**src/rtl/vga_pkg.sv**
```systemverilog
// VGA 640x480@60 shared timing constants and pixel/coordinate types.
// Latency: n/a (package only).
// Backpressure: n/a.
// Imported by the scan generator, its interface and the screen renderers.
package vga_pkg;

  // Default 640x480@60 timing, in pixels / lines.
  localparam int DEF_H_VIS  = 640;
  localparam int DEF_H_FP   = 16;
  localparam int DEF_H_SYNC = 96;
  localparam int DEF_H_BP   = 48;
  localparam int DEF_V_VIS  = 480;
  localparam int DEF_V_FP   = 10;
  localparam int DEF_V_SYNC = 2;
  localparam int DEF_V_BP   = 33;

  localparam int H_TOTAL      = DEF_H_VIS + DEF_H_FP + DEF_H_SYNC + DEF_H_BP;  // 800
  localparam int V_TOTAL      = DEF_V_VIS + DEF_V_FP + DEF_V_SYNC + DEF_V_BP;  // 525
  localparam int H_SYNC_START = DEF_H_VIS + DEF_H_FP;                          // 656
  localparam int H_SYNC_END   = H_SYNC_START + DEF_H_SYNC;                     // 752
  localparam int V_SYNC_START = DEF_V_VIS + DEF_V_FP;                          // 490
  localparam int V_SYNC_END   = V_SYNC_START + DEF_V_SYNC;                     // 492

  typedef logic [9:0]  coord_t;
  typedef logic [23:0] rgb_t;

endpackage

```
**src/rtl/vga_scan_gen_if.sv**
```systemverilog
// Scan-generator <-> renderer/DAC bundle.
// Latency: n/a (wiring only).
// Backpressure: none; the raster is free-running.
// master = scan generator (drives coords, sync, RGB); slave = renderer/DAC side
// (drives color_in for the current x/y).
interface vga_scan_gen_if;
  import vga_pkg::*;

  rgb_t       color_in;    // {R,G,B} for current x/y, combinational in x/y
  coord_t     x;           // horizontal counter
  coord_t     y;           // vertical counter
  logic       active;      // x/y inside the visible area
  logic       pix_en;      // pixel strobe
  logic       frame_tick;  // one-clk pulse at start of vertical blanking
  logic       hsync;       // negative polarity
  logic       vsync;       // negative polarity
  logic       blank_n;     // high on visible pixels
  logic [7:0] vga_r;
  logic [7:0] vga_g;
  logic [7:0] vga_b;

  modport master (
    input  color_in,
    output x, y, active, pix_en, frame_tick,
    output hsync, vsync, blank_n, vga_r, vga_g, vga_b
  );

  modport slave (
    output color_in,
    input  x, y, active, pix_en, frame_tick,
    input  hsync, vsync, blank_n, vga_r, vga_g, vga_b
  );

endinterface

```
**src/rtl/scan_axis_counter.sv**
```systemverilog
// One raster axis counter: counts 0..TOTAL-1 on step_i, wraps to 0.
// Latency: count updates on the clk edge where step_i is high.
// Backpressure: none; wrap_o is a same-cycle decode (step_i at terminal count).
// Ports: clk, rst_n, step_i (advance), cnt_o (registered count), wrap_o.
module scan_axis_counter
  import vga_pkg::*;
#(
  parameter int TOTAL = 800
) (
  input  logic   clk,
  input  logic   rst_n,
  input  logic   step_i,
  output coord_t cnt_o,
  output logic   wrap_o
);

  coord_t cnt_q, cnt_d;
  logic   at_end;

  assign at_end = (cnt_q == coord_t'(TOTAL - 1));
  assign wrap_o = step_i & at_end;

  always_comb begin
    cnt_d = cnt_q;
    if (step_i) begin
      cnt_d = at_end ? '0 : cnt_q + coord_t'(1);
    end
  end

  always_ff @(posedge clk or negedge rst_n) begin
    if (!rst_n) cnt_q <= '0;
    else        cnt_q <= cnt_d;
  end

  assign cnt_o = cnt_q;

endmodule

```
**src/rtl/vga_scan_gen.sv**
```systemverilog
// VGA raster scan generator + registered pixel output stage.
// Latency: RGB/hsync/vsync/blank_n lag x/y by exactly one pixel (one pix_en).
// Backpressure: none; free-running, all outputs hold between pix_en strobes.
// Ports: clk, rst_n (async active-low), vga (vga_scan_gen_if.master).
// Build option VGA_PIX_DIV2_EN: pix_en toggles every clk (clk = 2x pixel rate);
// undefined, pix_en is 1 out of reset and clk is the pixel clock.
module vga_scan_gen
  import vga_pkg::*;
#(
  parameter int H_VIS  = DEF_H_VIS,
  parameter int H_FP   = DEF_H_FP,
  parameter int H_SYNC = DEF_H_SYNC,
  parameter int H_BP   = DEF_H_BP,
  parameter int V_VIS  = DEF_V_VIS,
  parameter int V_FP   = DEF_V_FP,
  parameter int V_SYNC = DEF_V_SYNC,
  parameter int V_BP   = DEF_V_BP
) (
  input  logic           clk,
  input  logic           rst_n,
  vga_scan_gen_if.master vga
);

  localparam int H_TOT    = H_VIS + H_FP + H_SYNC + H_BP;
  localparam int V_TOT    = V_VIS + V_FP + V_SYNC + V_BP;
  localparam int HS_START = H_VIS + H_FP;
  localparam int HS_END   = HS_START + H_SYNC;
  localparam int VS_START = V_VIS + V_FP;
  localparam int VS_END   = VS_START + V_SYNC;

  // Counters are 10 bits wide; larger totals cannot be represented.
  if (H_TOT > 1023 || V_TOT > 1023) begin : g_total_check
    $error("vga_scan_gen: line/frame total exceeds 1023");
  end

  // Pixel strobe.
  logic pix_en_q;

  always_ff @(posedge clk or negedge rst_n) begin
    if (!rst_n) begin
      pix_en_q <= 1'b0;
    end else begin
`ifdef VGA_PIX_DIV2_EN
      pix_en_q <= ~pix_en_q;
`else
      pix_en_q <= 1'b1;
`endif
    end
  end

  // Raster counters; vertical steps on the horizontal wrap.
  coord_t h_cnt, v_cnt;
  logic   h_wrap, v_wrap;

  scan_axis_counter #(.TOTAL(H_TOT)) u_h_cnt (
    .clk    (clk),
    .rst_n  (rst_n),
    .step_i (pix_en_q),
    .cnt_o  (h_cnt),
    .wrap_o (h_wrap)
  );

  scan_axis_counter #(.TOTAL(V_TOT)) u_v_cnt (
    .clk    (clk),
    .rst_n  (rst_n),
    .step_i (h_wrap),
    .cnt_o  (v_cnt),
    .wrap_o (v_wrap)
  );

  // Coordinates after the current step; used to register `active` so it lines
  // up with the new x/y without a combinational path from the counters.
  coord_t x_d, y_d;

  always_comb begin
    x_d = h_wrap ? '0 : h_cnt + coord_t'(1);
    y_d = v_cnt;
    if (h_wrap) begin
      y_d = v_wrap ? '0 : v_cnt + coord_t'(1);
    end
  end

  // Output stage: everything sampled on the same pix_en so colour and sync
  // carry the same one-pixel delay.
  logic active_q, blank_n_q, hsync_q, vsync_q, frame_tick_q;
  rgb_t rgb_q;

  always_ff @(posedge clk or negedge rst_n) begin
    if (!rst_n) begin
      active_q     <= 1'b1;   // counters reset to (0,0), which is visible
      blank_n_q    <= 1'b0;
      hsync_q      <= 1'b1;
      vsync_q      <= 1'b1;
      rgb_q        <= '0;
      frame_tick_q <= 1'b0;
    end else begin
      // Stepping off the last visible line onto (0, V_VIS).
      frame_tick_q <= h_wrap & (v_cnt == coord_t'(V_VIS - 1));
      if (pix_en_q) begin
        active_q  <= (x_d < coord_t'(H_VIS)) && (y_d < coord_t'(V_VIS));
        blank_n_q <= active_q;
        rgb_q     <= active_q ? vga.color_in : '0;
        hsync_q   <= !((h_cnt >= coord_t'(HS_START)) && (h_cnt < coord_t'(HS_END)));
        vsync_q   <= !((v_cnt >= coord_t'(VS_START)) && (v_cnt < coord_t'(VS_END)));
      end
    end
  end

  assign vga.x          = h_cnt;
  assign vga.y          = v_cnt;
  assign vga.active     = active_q;
  assign vga.pix_en     = pix_en_q;
  assign vga.frame_tick = frame_tick_q;
  assign vga.hsync      = hsync_q;
  assign vga.vsync      = vsync_q;
  assign vga.blank_n    = blank_n_q;
  assign vga.vga_r      = rgb_q[23:16];
  assign vga.vga_g      = rgb_q[15:8];
  assign vga.vga_b      = rgb_q[7:0];

endmodule

```
**src/flat_wrapper.sv**
```systemverilog
// flat-port wrapper written by rule: the top's interface ports become plain ports
module vga_scan_gen_flat import vga_pkg::*;
#(
  parameter int H_VIS  = DEF_H_VIS,
  parameter int H_FP   = DEF_H_FP,
  parameter int H_SYNC = DEF_H_SYNC,
  parameter int H_BP   = DEF_H_BP,
  parameter int V_VIS  = DEF_V_VIS,
  parameter int V_FP   = DEF_V_FP,
  parameter int V_SYNC = DEF_V_SYNC,
  parameter int V_BP   = DEF_V_BP
)
  (clk, rst_n, vga_color_in, vga_x, vga_y, vga_active, vga_pix_en, vga_frame_tick, vga_hsync, vga_vsync, vga_blank_n, vga_vga_r, vga_vga_g, vga_vga_b);
  vga_scan_gen_if vga_i ();
  input  logic clk;
  input  logic rst_n;
  input wire logic [$bits(vga_i.color_in)-1:0] vga_color_in;
  output wire logic [$bits(vga_i.x)-1:0] vga_x;
  output wire logic [$bits(vga_i.y)-1:0] vga_y;
  output wire logic [$bits(vga_i.active)-1:0] vga_active;
  output wire logic [$bits(vga_i.pix_en)-1:0] vga_pix_en;
  output wire logic [$bits(vga_i.frame_tick)-1:0] vga_frame_tick;
  output wire logic [$bits(vga_i.hsync)-1:0] vga_hsync;
  output wire logic [$bits(vga_i.vsync)-1:0] vga_vsync;
  output wire logic [$bits(vga_i.blank_n)-1:0] vga_blank_n;
  output wire logic [$bits(vga_i.vga_r)-1:0] vga_vga_r;
  output wire logic [$bits(vga_i.vga_g)-1:0] vga_vga_g;
  output wire logic [$bits(vga_i.vga_b)-1:0] vga_vga_b;
  assign vga_i.color_in = vga_color_in;
  assign vga_x = vga_i.x;
  assign vga_y = vga_i.y;
  assign vga_active = vga_i.active;
  assign vga_pix_en = vga_i.pix_en;
  assign vga_frame_tick = vga_i.frame_tick;
  assign vga_hsync = vga_i.hsync;
  assign vga_vsync = vga_i.vsync;
  assign vga_blank_n = vga_i.blank_n;
  assign vga_vga_r = vga_i.vga_r;
  assign vga_vga_g = vga_i.vga_g;
  assign vga_vga_b = vga_i.vga_b;
  vga_scan_gen #(.H_VIS(H_VIS), .H_FP(H_FP), .H_SYNC(H_SYNC), .H_BP(H_BP), .V_VIS(V_VIS), .V_FP(V_FP), .V_SYNC(V_SYNC), .V_BP(V_BP)) u_core (.clk(clk), .rst_n(rst_n), .vga(vga_i));
endmodule
```
**config.mk**
```make
export PLATFORM = ihp-sg13g2
export DESIGN_NAME = vga_scan_gen_flat
export DESIGN_NICKNAME = d
export VERILOG_FILES = /design/src/rtl/vga_pkg.sv /design/src/rtl/vga_scan_gen_if.sv /design/src/rtl/scan_axis_counter.sv /design/src/rtl/vga_scan_gen.sv /design/src/flat_wrapper.sv
export SDC_FILE = /design/constraint.sdc
export NUM_CORES = 1
export LEC_CHECK = 0
export ABC_AREA = 1
export BUFFER_PORTS_ARGS = -buffer_cell sg13g2_buf_2
export CORE_MARGIN = 25
export CORE_UTILIZATION = 40
export DETAILED_ROUTE_END_ITERATION = 8
export GPL_TIMING_DRIVEN = 1
export PLACE_DENSITY = 0.65
export SLEW_MARGIN = 15
export SYNTH_ARGS = -nofsm -noshare
export SYNTH_HDL_FRONTEND = slang
export SYNTH_SLANG_ARGS = --single-unit
export TNS_END_PERCENT = 100
```
**constraint.sdc**
```tcl
create_clock -name clk -period 1.7 [get_ports clk]
set_input_delay 0.085 -clock clk [delete_from_list [all_inputs] [get_ports clk]]
set_output_delay 0.085 -clock clk [all_outputs]
set_load 0.02 [all_outputs]
```
==> impl_metrics.tcl, run 1 <==
set metrics [dict create \
    cts_root_buf "buf_4" \
    grt_start_max_net_pins 9 \
    setup_ws_ps 397 \
    yosysSeqAreaShare_pct 59.7 \
    rr_worst_depth 9 \
    die_area_sq_um 22900 \
    yosysUniqueCellTypes 21 \
    drive_gt1_share_pct 25.9 \
    dr_wl_metal4_um 122 \
    status "completed" \
    critPathKind "reg -> reg" \
    critPathMaxFanout 8 \
    grt_pass1_wl_um 13600 \
    detailed_place_hpwl_um 6940 \
    fin_crit_sh_pct 76.6 \
    p_leak_nw 321 \
    route.detailed.drc 0 \
    ant_nets 0 \
    crit_path_end_kind "flip-flop" \
    clock_sinks 50 \
    fin_crit_ps 1300 \
    drtIter0Drc 134 \
    cts_resized 0 \
    wl_per_cell_um 23.7 \
    numCtsBuffers 9 \
    via_per_inst 5.38 \
    hold_viol 0 \
    use_metal3_pct 8.19 \
    critPathRequiredTime_ps 1800 \
    fin_worst_skew_ps 6.65 \
    setup_viol 0 \
    drv_fanout 0 \
    start_util_pct 41.4 \
    synth_cells 260 \
    final_max_slew_viol_count 0 \
    areaGrowthSynthToFinish_pct 23.4 \
    grt.total_usage_pct 5.26 \
    portBuffers 75 \
    diodes 0 \
    start_kind "flip-flop" \
    ys_warn_count 1 \
    synth_seq_cells 50 \
    peakVddDrop_uv 5390 \
    cts_buffer_depth 2 \
    p_per_area_nw_per_um2 521 \
    slew_headroom_pct 90.2 \
    nWellTaps 0 \
    gr-max-usage-layer "Metal2" \
    grt_pass1_vias 2049 \
    rsz0062_at_grt "false" \
    synth_area_sq_um 4100 \
    ios 76 \
    num_vias 1952 \
    whs_path_depth 3 \
    antenna_found_initial 0 \
    metal3_length_um 3810 \
    overflow 0 \
    path_clk_slew_ps 50 \
    dieWidth_um 151 \
    clock_latency_ps 240 \
    wl_um 8600 \
    die_h_um 151 \
    gr-usage-metal2_pct 13.4 \
    cts_tree "done" \
    metal4_usage_pct 0 \
    rows 26 \
    metal2Wirelength_um 4670 \
    max_freq_mhz 768 \
    syn-num-nets 286 \
    core_area_sq_um 9910 \
    post-cts-setup-buffer-count 0 \
    htree_levels 3 \
    min_path_type "in -> reg" \
    syn_avg_cell_area_sq_um 15.8 \
    preCtsSetupSlack_ps 425 \
    drv_cap 0 \
    dr.pass1.iters 4 \
    crit_arrival_ps 1400 \
    tightestPinTransition_ps 246 \
    finalNetCount 385 \
    routabilityCongestion 0.519 \
    fin_tns_setup_ps 0 \
]
==> cells by family after synthesis <==
logic type	count (synthesis)	synth area share, %
AND/OR/NAND/NOR	102	20.0
buffers and inverters	56	7.74
flip-flops	50	59.7
AO/OA/AOI/OAI	43	9.55
XOR/XNOR	8	2.83
other	1	0.177
==> layer usage <==
| layer | vias up | part of all wire, % |
|---|---|---|
| Metal1 | 1053 | - |
| Metal2 | 873 | 54 |
| Metal3 | 26 | 44 |
| Metal5 | - | 0 |
| Metal4 | 0 | 1.4 |
==> timing repair <==
| action | 4_1_cts | 5_1_grt |
|---|---|---|
| hold buffers | 0 | 2 |
| endpoints found under the hold margin | 0 | 2 |
| endpoints found under the setup margin | 0 | 0 |
==> cell type report <==
class | instances | area, sq um
Clock inverter | 6 | 32.7
Inverter | 50 | 274
Sequential cell | 50 | 2450
Tie cell | 1 | 7.26
Multi-Input combinational cell | 153 | 1330
Timing Repair Buffer | 94 | 842
Clock buffer | 9 | 131
Fill cell | 597 | 4840
==> final timing paths <==
kind	slack, ps	end	from
setup / recovery	400	u_core.u_v_cnt.cnt_o[3]	u_core.u_h_cnt.cnt_o[0]
max in group asynchronous	1140	u_core.u_h_cnt.cnt_o[1]	rst_n
setup reg to reg	400	u_core.u_v_cnt.cnt_o[3]	u_core.u_h_cnt.cnt_o[0]
hold / removal	20	u_core.rgb_q[10]	vga_color_in[10]
min in group asynchronous	80	u_core.u_v_cnt.cnt_o[8]	rst_n
hold reg to reg	290	u_core.rgb_q[10]	u_core.rgb_q[10]
==> cells in the final DEF (no fill, tap or decap), types with 2 or more instances in the layout <==
cell type / synthesis / final
buf_2: 0 / 78
inv_1: 49 / 55
nand2_1: 51 / 51
dfrbpq_1: 50 / 50
o21ai_1: 31 / 31
nor2_1: 19 / 19
buf_1: 6 / 14
nand3_1: 12 / 12
a21oi_1: 11 / 11
buf_4: 0 / 9
xnor2_1: 7 / 7
nand2_2: 3 / 3
nor2_2: 3 / 3
nor4_1: 3 / 3
nor3_1: 3 / 3
nand4_1: 3 / 3
nand2b_1: 2 / 2
nor2b_1: 2 / 2
dlygate4sd3_1: 0 / 2
==> through the flow <==
stage / instance area, sq um / hold slack (ps) / power (W) / utilization (%) / std cells
floorplan: 4100 / 182 / 0.00202 / - / 260
global placement: 4870 / 258 / 0.00219 / 49.1 / 346
detailed placement: 4870 / 263 / 0.00220 / 49.1 / 346
CTS: 5030 / 9.28 / 0.00267 / 50.8 / 361
global route: 5060 / 0.230 / 0.00275 / 51.1 / 363
finish: 5060 / 18.9 / 0.00264 / 51.1 / 363
==> critical path, cell delays in order, from the launching register on <==
cell and delay [ps]:
dfrbpq_1 240, nand2_2 80, nor2_2 110, nand2_2 100, nor2_2 90, buf_1 170
inv_1 120, nor2_1 100, nand4_1 110, o21ai_1 70
==> flip-flops by register name, indices dropped and copies added (netlist names) <==
name / count
u_core.vga.blank_n: 1
u_core.vga.active: 1
u_core.vga.pix_en: 1
u_core.vga.vsync: 1
u_core.rgb_q: 24
u_core.u_v_cnt.cnt_o: 10
u_core.u_h_cnt.cnt_o: 10
u_core.vga.hsync: 1
u_core.vga.frame_tick: 1
==> synthesized netlist by cell type <==
| cell type | number | share of area [%] |
|---|---|---|
| nor2_2 | 3 | 0.80 |
| xor2_1 | 1 | 0.35 |
| nand2_2 | 3 | 0.80 |
| xnor2_1 | 7 | 2.5 |
| nor4_1 | 3 | 0.80 |
| tiehi | 1 | 0.18 |
| nor2b_1 | 2 | 0.44 |
| a22oi_1 | 1 | 0.26 |
| nand2_1 | 51 | 9.0 |
| a21oi_1 | 11 | 2.4 |
| inv_2 | 1 | 0.18 |
| nor2_1 | 19 | 3.4 |
| nand4_1 | 3 | 0.80 |
| inv_1 | 49 | 6.5 |
| buf_1 | 6 | 1.1 |
| nor3_1 | 3 | 0.66 |
| nand2b_1 | 2 | 0.44 |
| nand3_1 | 12 | 2.7 |
| dfrbpq_1 | 50 | 60 |
| o21ai_1 | 31 | 6.9 |
| and2_1 | 1 | 0.22 |
==> power by group <==
part | total [W] | switching, W | internal (W)
clock network | 0.000469 | 0.000263 | 0.000206
logic | 0.000361 | 0.000209 | 0.000152
registers | 0.00181 | 0.0000713 | 0.00174
total | 0.00264 | 0.000543 | 0.00210
No activity file was read; power rests on OpenSTA's default activity.
==> run 2: changes to the inputs <==
- ABC_AREA: 1 -> 0
- PLACE_DENSITY: 0.65 -> 0.66
- clock period: 1.7 -> 1.2 ns (I/O delays scaled with it)
==> run 2 against run 1 <==
Via count is 8.2% lower. Register-to-register slack got worse by 290 ps. Final area rose by 2.0%. Clock-buffer cell count did not move. Sequential power rose by 44%. Worst setup slack got worse by 290 ps. Worst hold slack got worse by 8.6 ps. Fmax up 19%. Clock skew barely moved. Highest routed layer unchanged.
==> impl_metrics.tcl, run 2 <==
set metrics [dict create \
    drive_gt1_share_pct 26.6 \
    rsz0062_at_grt "false" \
    routabilityCongestion 0.546 \
    synth.largest_area_cell "dfrbpq_1" \
    cts_root_buf "buf_4" \
    cts_tree "done" \
    max_freq_mhz 912 \
    drtIter0Drc 62 \
    die_h_um 149 \
    ys_warn_count 1 \
    synth_top_area_share_pct 61.9 \
    tightestPinTransition_ps 239 \
    ios 76 \
    core_area_sq_um 9340 \
    start_kind "flip-flop" \
    fin_tns_setup_ps 0 \
    fin_worst_skew_ps 6.54 \
    p_per_area_nw_per_um2 730 \
    antenna_found_initial 0 \
    syn-num-nets 235 \
    mostFrequentLayoutCell "buf_2" \
    grt_start_max_net_pins 9 \
    wl_um 8270 \
    fillers 525 \
    rows 25 \
    cts_buffer_depth 2 \
    drv_fanout 0 \
    worstSetupEndpoint "u_core.u_v_cnt.cnt_o[0]" \
    fin_crit_ps 1100 \
    fin_crit_sh_pct 91.3 \
    num_vias 1792 \
    die_area_sq_um 22300 \
    crit_start "u_core.u_h_cnt.cnt_o[1]" \
    path_clk_slew_ps 50 \
    route.detailed.drc 0 \
    slew_headroom_pct 90.5 \
    grt.total_usage_pct 5.14 \
    synth_common_cells "dfrbpq_1 (50), inv_1 (32), a22oi_1 (24), nand2_1 (12), xnor2_1 (11)" \
    r2r-start "u_core.u_h_cnt.cnt_o[1]" \
    placed_cells 308 \
    hold_viol 0 \
    drv_cap 0 \
    portBuffers 75 \
    numCtsBuffers 9 \
    crit_arrival_ps 1210 \
    yosysSeqAreaShare_pct 61.9 \
    syn_avg_cell_area_sq_um 18.9 \
    diodes 0 \
    synth_seq_cells 50 \
    areaGrowthSynthToFinish_pct 30.6 \
    critPathKind "reg -> reg" \
    grt_pass1_vias 1885 \
    r2r_setup_slack_ps 100 \
    critPathRequiredTime_ps 1320 \
    p_total_w 0.00377 \
    setup_viol 0 \
    start_util_pct 42.3 \
    final_max_slew_viol_count 0 \
    ant_nets 0 \
    rr_worst_depth 6 \
    detailed_place_hpwl_um 6530 \
    crit_path_end_kind "flip-flop" \
    instances_no_fill 338 \
    hold-worst-slack_ps 10.3 \
    overflow 0 \
    dr.pass1.iters 4 \
    clock_sinks 50 \
    finalNetCount 360 \
    p_leak_nw 289 \
    synth.most_common_cell "dfrbpq_1" \
    status "completed" \
    synthTopCellsByArea "dfrbpq_1 (62%), a22oi_1 (6.6%), inv_1 (4.4%)" \
    grt_pass1_wl_um 12500 \
    synth_cells 209 \
    clock_latency_ps 240 \
    largest_reg_flops 24 \
    nWellTaps 0 \
    ys.flop_type "dfrbpq_1" \
    synth_area_sq_um 3960 \
    critPathMaxFanout 6 \
    htree_levels 3 \
    peakVddDrop_uv 4390 \
    min_path_type "in -> reg" \
    wl_per_cell_um 24.5 \
    yosysUniqueCellTypes 28 \
    via_per_inst 5.30 \
    dieWidth_um 149 \
    r2r_end "u_core.u_v_cnt.cnt_o[0]" \
    regMostFlops "u_core.rgb_q" \
    mostFrequentLayoutCells "buf_2 (76), dfrbpq_1 (50), inv_1 (38), buf_1 (34), a22oi_1 (24)" \
]
## run 2: cell count changes after synthesis, moves of 4 or more
| cell | delta |
|---|---|
| a21oi_1 | -8 |
| xnor2_1 | +4 |
| and2_1 | +4 |
| o21ai_1 | -23 |
| nand4_1 | +4 |
| a21o_1 | +5 |
| inv_1 | -17 |
| a22oi_1 | +23 |
| nor2_1 | -11 |
| nand2_1 | -39 |
## run 2: area by class of cell
| type | count | area (sq um) | share of cell area (%) |
|---|---|---|---|
| repair buffers | 122 | 1130 | 21.9 |
| clock inverters | 6 | 32.7 | 0.632 |
| inverters | 32 | 174 | 3.37 |
| tie cells | 1 | 7.26 | 0.140 |
| clock buffers | 9 | 131 | 2.53 |
| flip-flops and latches | 50 | 2450 | 47.4 |
| multi-input cells | 118 | 1240 | 24.0 |
## run 2: worst min path at each step
stage	start	to	slack [ps]	cells past startpoint
final	vga_color_in[14]	u_core.rgb_q[14]	10	3
after CTS	vga_color_in[12]	u_core.rgb_q[12]	0.05	3
after floorplan	rst_n	u_core.rgb_q[0]	160	0
after detailed placement	vga_color_in[15]	u_core.rgb_q[15]	240	3
after global placement	vga_color_in[4]	u_core.rgb_q[4]	240	3
after global routing	vga_color_in[6]	u_core.rgb_q[6]	2	3
## run 2: kinds of logic (layout without fill, tap and decap cells)
kind of cell    count (synthesis)  in the layout  share of synthesized area [%]
simple gates                   62             62                           14.6
flops                          50             50                           61.9
compound gates                 41             41                           11.1
buf+inv                        40            169                           6.74
xor+xnor                       15             15                           5.50
other cells                     1              1                          0.183
## run 2: report_power, final
group / total, W / switching (W) / internal, W
combinational: 0.000525 / 0.000289 / 0.000236
sequential: 0.00260 / 0.000112 / 0.00249
clock: 0.000650 / 0.000359 / 0.000291
## run 2: per-stage QoR
stage	area [sq um]	setup WS [ps]	utilization [%]
after floorplan	3960	35.0	-
after global placement	4780	116	51.1
after detailed placement	4780	95.9	51.1
after CTS	5120	67.2	54.8
after global routing	5170	14.1	55.3
final	5170	104	55.3
## run 2: per-layer routing
metal	wire (um)	track usage (%)	part of all wire, %
Metal2	4460	12.9	54
Metal3	3760	8.15	45
Metal5	0	0	0
Metal4	49	0	0.59
## run 2: repair_timing
action                     in CTS  in global routing
setup endpoints to repair       0                  3
setup buffers                   0                  3
hold endpoints to repair       11                  1
resized for setup               0                  2
hold buffers                   11                  1
## run 2: worst max-delay path: stages, from the launching register on
cell	delay [ps]
dfrbpq_1	240
nand3_1	160
nor2_2	80
buf_1	160
nand2_2	130
nor3_1	120
a21o_1	90
==> run 3: changes to the inputs <==
- PLACE_DENSITY: 0.66 -> 0.65
- SYNTH_HIERARCHICAL: not set -> 1
==> run 3 against run 2 <==
The run now ends with setup timing unresolved. Via count up 6.8%. Area after synthesis up 6.3%. Wire length up 8.7%. Final area up 5.0%. Critical path depth up 3. Clock-buffer cell count up 1. Total power up 2.8%. Utilization down 1.1 points. Synthesized cell count up 0.48%. Clock skew up 0.86 ps. Critical endpoint is now u_core/vga.active. Largest cell class unchanged.
==> impl_metrics.tcl, run 3 <==
set metrics [dict create \
    diodes 0 \
    rsz0062_at_grt "true" \
    metal2Wirelength_um 4660 \
    ios 76 \
    syn-num-nets 236 \
    yosysSeqAreaShare_pct 58.2 \
    critPathMaxFanout 5 \
    antenna_found_initial 0 \
    dr_wl_metal4_um 22 \
    synth_cells 210 \
    largest_reg_flops 24 \
    synth_seq_cells 50 \
    wl_per_cell_um 26.3 \
    synth_common_cells "dfrbpq_1 (50), and3_1 (29), a21o_1 (23), xnor2_1 (11)" \
    fillers 585 \
    dieWidth_um 153 \
    failed_checks "setup timing" \
    overflow 0 \
    critPathKind "reg -> reg" \
    dr.pass1.iters 4 \
    final_max_slew_viol_count 0 \
    grt_start_max_net_pins 9 \
    drv_fanout 0 \
    areaGrowthSynthToFinish_pct 28.9 \
    routabilityCongestion 0.535 \
    nWellTaps 0 \
    path_clk_slew_ps 50 \
    start_kind "flip-flop" \
    hold_viol 0 \
    num_vias 1913 \
    start_util_pct 42.1 \
    grt.total_usage_pct 5.31 \
    ys_warn_count 6 \
    cts_root_buf "buf_4" \
    max_freq_mhz 762 \
    multi_input_area_sq_um 1650 \
    die_area_sq_um 23300 \
    htree_levels 3 \
    metal3_length_um 4300 \
    status "finished with violations" \
    min_path_type "in -> async" \
    p_per_area_nw_per_um2 714 \
    die_h_um 153 \
    syn_avg_cell_area_sq_um 20.0 \
    slew_headroom_pct 91.0 \
    regMostFlops "u_core/rgb_q" \
    mostFrequentLayoutCell "buf_2" \
    fin_worst_skew_ps 7.41 \
    ant_nets 0 \
    rr_worst_depth 9 \
    cts_tree "done" \
    crit_arrival_ps 1430 \
    utilization_pct 54.2 \
    core_area_sq_um 10000 \
    p_total_w 0.00388 \
    finalNetCount 363 \
    synth.most_common_cell "dfrbpq_1" \
    peakVddDrop_uv 4620 \
    detailed_place_hpwl_um 7080 \
    drtIter0Drc 77 \
    mostFrequentLayoutCells "buf_2 (83), dfrbpq_1 (46), buf_1 (41), and3_1 (28), a21o_1 (23)" \
    portBuffers 75 \
    route.detailed.drc 0 \
    tightestPinTransition_ps 226 \
    drv_cap 0 \
    p_leak_nw 310 \
    synth_area_sq_um 4210 \
    grt_pass1_wl_um 14000 \
    via_per_inst 5.59 \
    yosysUniqueCellTypes 29 \
    rows 26 \
    setup_ws_ps -113 \
    grt_pass1_vias 2119 \
    fin_crit_ps 1310 \
    hold_buffers 0 \
    wl_um 8990 \
    clock_sinks 50 \
    setup_viol 11 \
    synth.largest_area_cell "dfrbpq_1" \
    cts_buffer_depth 2 \
    regArea_sq_um 2460 \
    clock_latency_ps 240 \
    ys.flop_type "dfrbpq_1" \
    drive_gt1_share_pct 32.5 \
    numCtsBuffers 9 \
    fin_crit_sh_pct 109 \
    synth_top_area_share_pct 58.2 \
    critPathRequiredTime_ps 1320 \
    synthTopCellsByArea "dfrbpq_1 (58%), and3_1 (8.8%), a21o_1 (6.9%)" \
    crit_path_end_kind "flip-flop" \
]
-- run 3: changes by cell type after synthesis, sizes merged, moves of 2 or more --
cell | before | now
a21o | 5 | 23
a22oi | 24 | 0
and2 | 5 | 2
and3 | 1 | 29
and4 | 0 | 4
inv | 32 | 11
mux2 | 0 | 3
nand2 | 14 | 10
nand2b | 3 | 0
nand4 | 7 | 5
nor2 | 9 | 11
xor2 | 4 | 6
-- run 3: power breakdown --
group	switching [W]	internal, W
sequential	0.0000514	0.00249
combinational	0.000380	0.000284
clock	0.000371	0.000301
total	0.000803	0.00307
-- run 3: final cells by class --
class	instances	share of cell area (%)
Clock buffer	10	2.54
Inverter	11	1.14
Timing Repair Buffer	125	19.9
Tie cell	1	0.134
Multi-Input combinational cell	139	30.4
Sequential cell	50	45.3
Clock inverter	6	0.602
-- run 3: routing by layer --
layer / GRT usage [%] / vias up / share of wire (%)
Metal1: - / 1038 / -
Metal2: 12.7 / 861 / 52
Metal3: 8.97 / 11 / 48
Metal4: 0 / 3 / 0.24
Metal5: 0 / - / 0.23
-- run 3: worst paths after layout --
check,from,to,slack [ps]
worst min-delay path,rst_n,u_core/u_h_cnt/cnt_o[4],30
min in group clk,vga_color_in[11],u_core/rgb_q[11],60
worst max register to register,u_core/vga.pix_en,u_core/vga.active,-110
worst min register to register,u_core/vga.hsync,u_core/vga.hsync,310
max in group asynchronous,rst_n,u_core/rgb_q[13],800
worst max-delay path,u_core/vga.pix_en,u_core/vga.active,-110
-- run 3: what timing repair did --
action | 4_1_cts | 5_1_grt
gates resized for setup | 6 | 9
setup buffers | 4 | 3
pin swaps | 9 | 5
setup endpoints to repair | 11 | 27
-- run 3: through the flow --
step	area, sq um	hold slack [ps]	std cells	setup WS, ps	TNS [ps]
2_1_floorplan	4240	157	210	-247	-1570
3_3_place_gp	5170	271	321	-64.9	-325
3_5_place_dp	5170	275	321	-132	-909
4_1_cts	5410	26.4	341	-123	-878
5_1_grt	5430	25.9	342	-199	-1700
6_report	5430	33.9	342	-113	-691
-- run 3: cells by family (layout without fill, tap and decap cells) --
logic type	Yosys count	after routing	synth area share (%)
AND/OR/NAND/NOR	83	83	20.8
flip-flops	50	50	58.2
AO/OA/AOI/OAI	36	36	10.0
buffers and inverters	20	152	3.67
XOR/XNOR	17	17	5.86
multiplexers	3	3	1.29
other	1	1	0.172
-- run 3: critical path, stage by stage (launching register included) --
cell and delay [ps]:
dfrbpq_2 190, and4_2 190, nand3_1 130, nor3_2 150
inv_1 70, nor3_2 90, and3_1 180, a221oi_1 100
nand3_1 70, o21ai_1 40
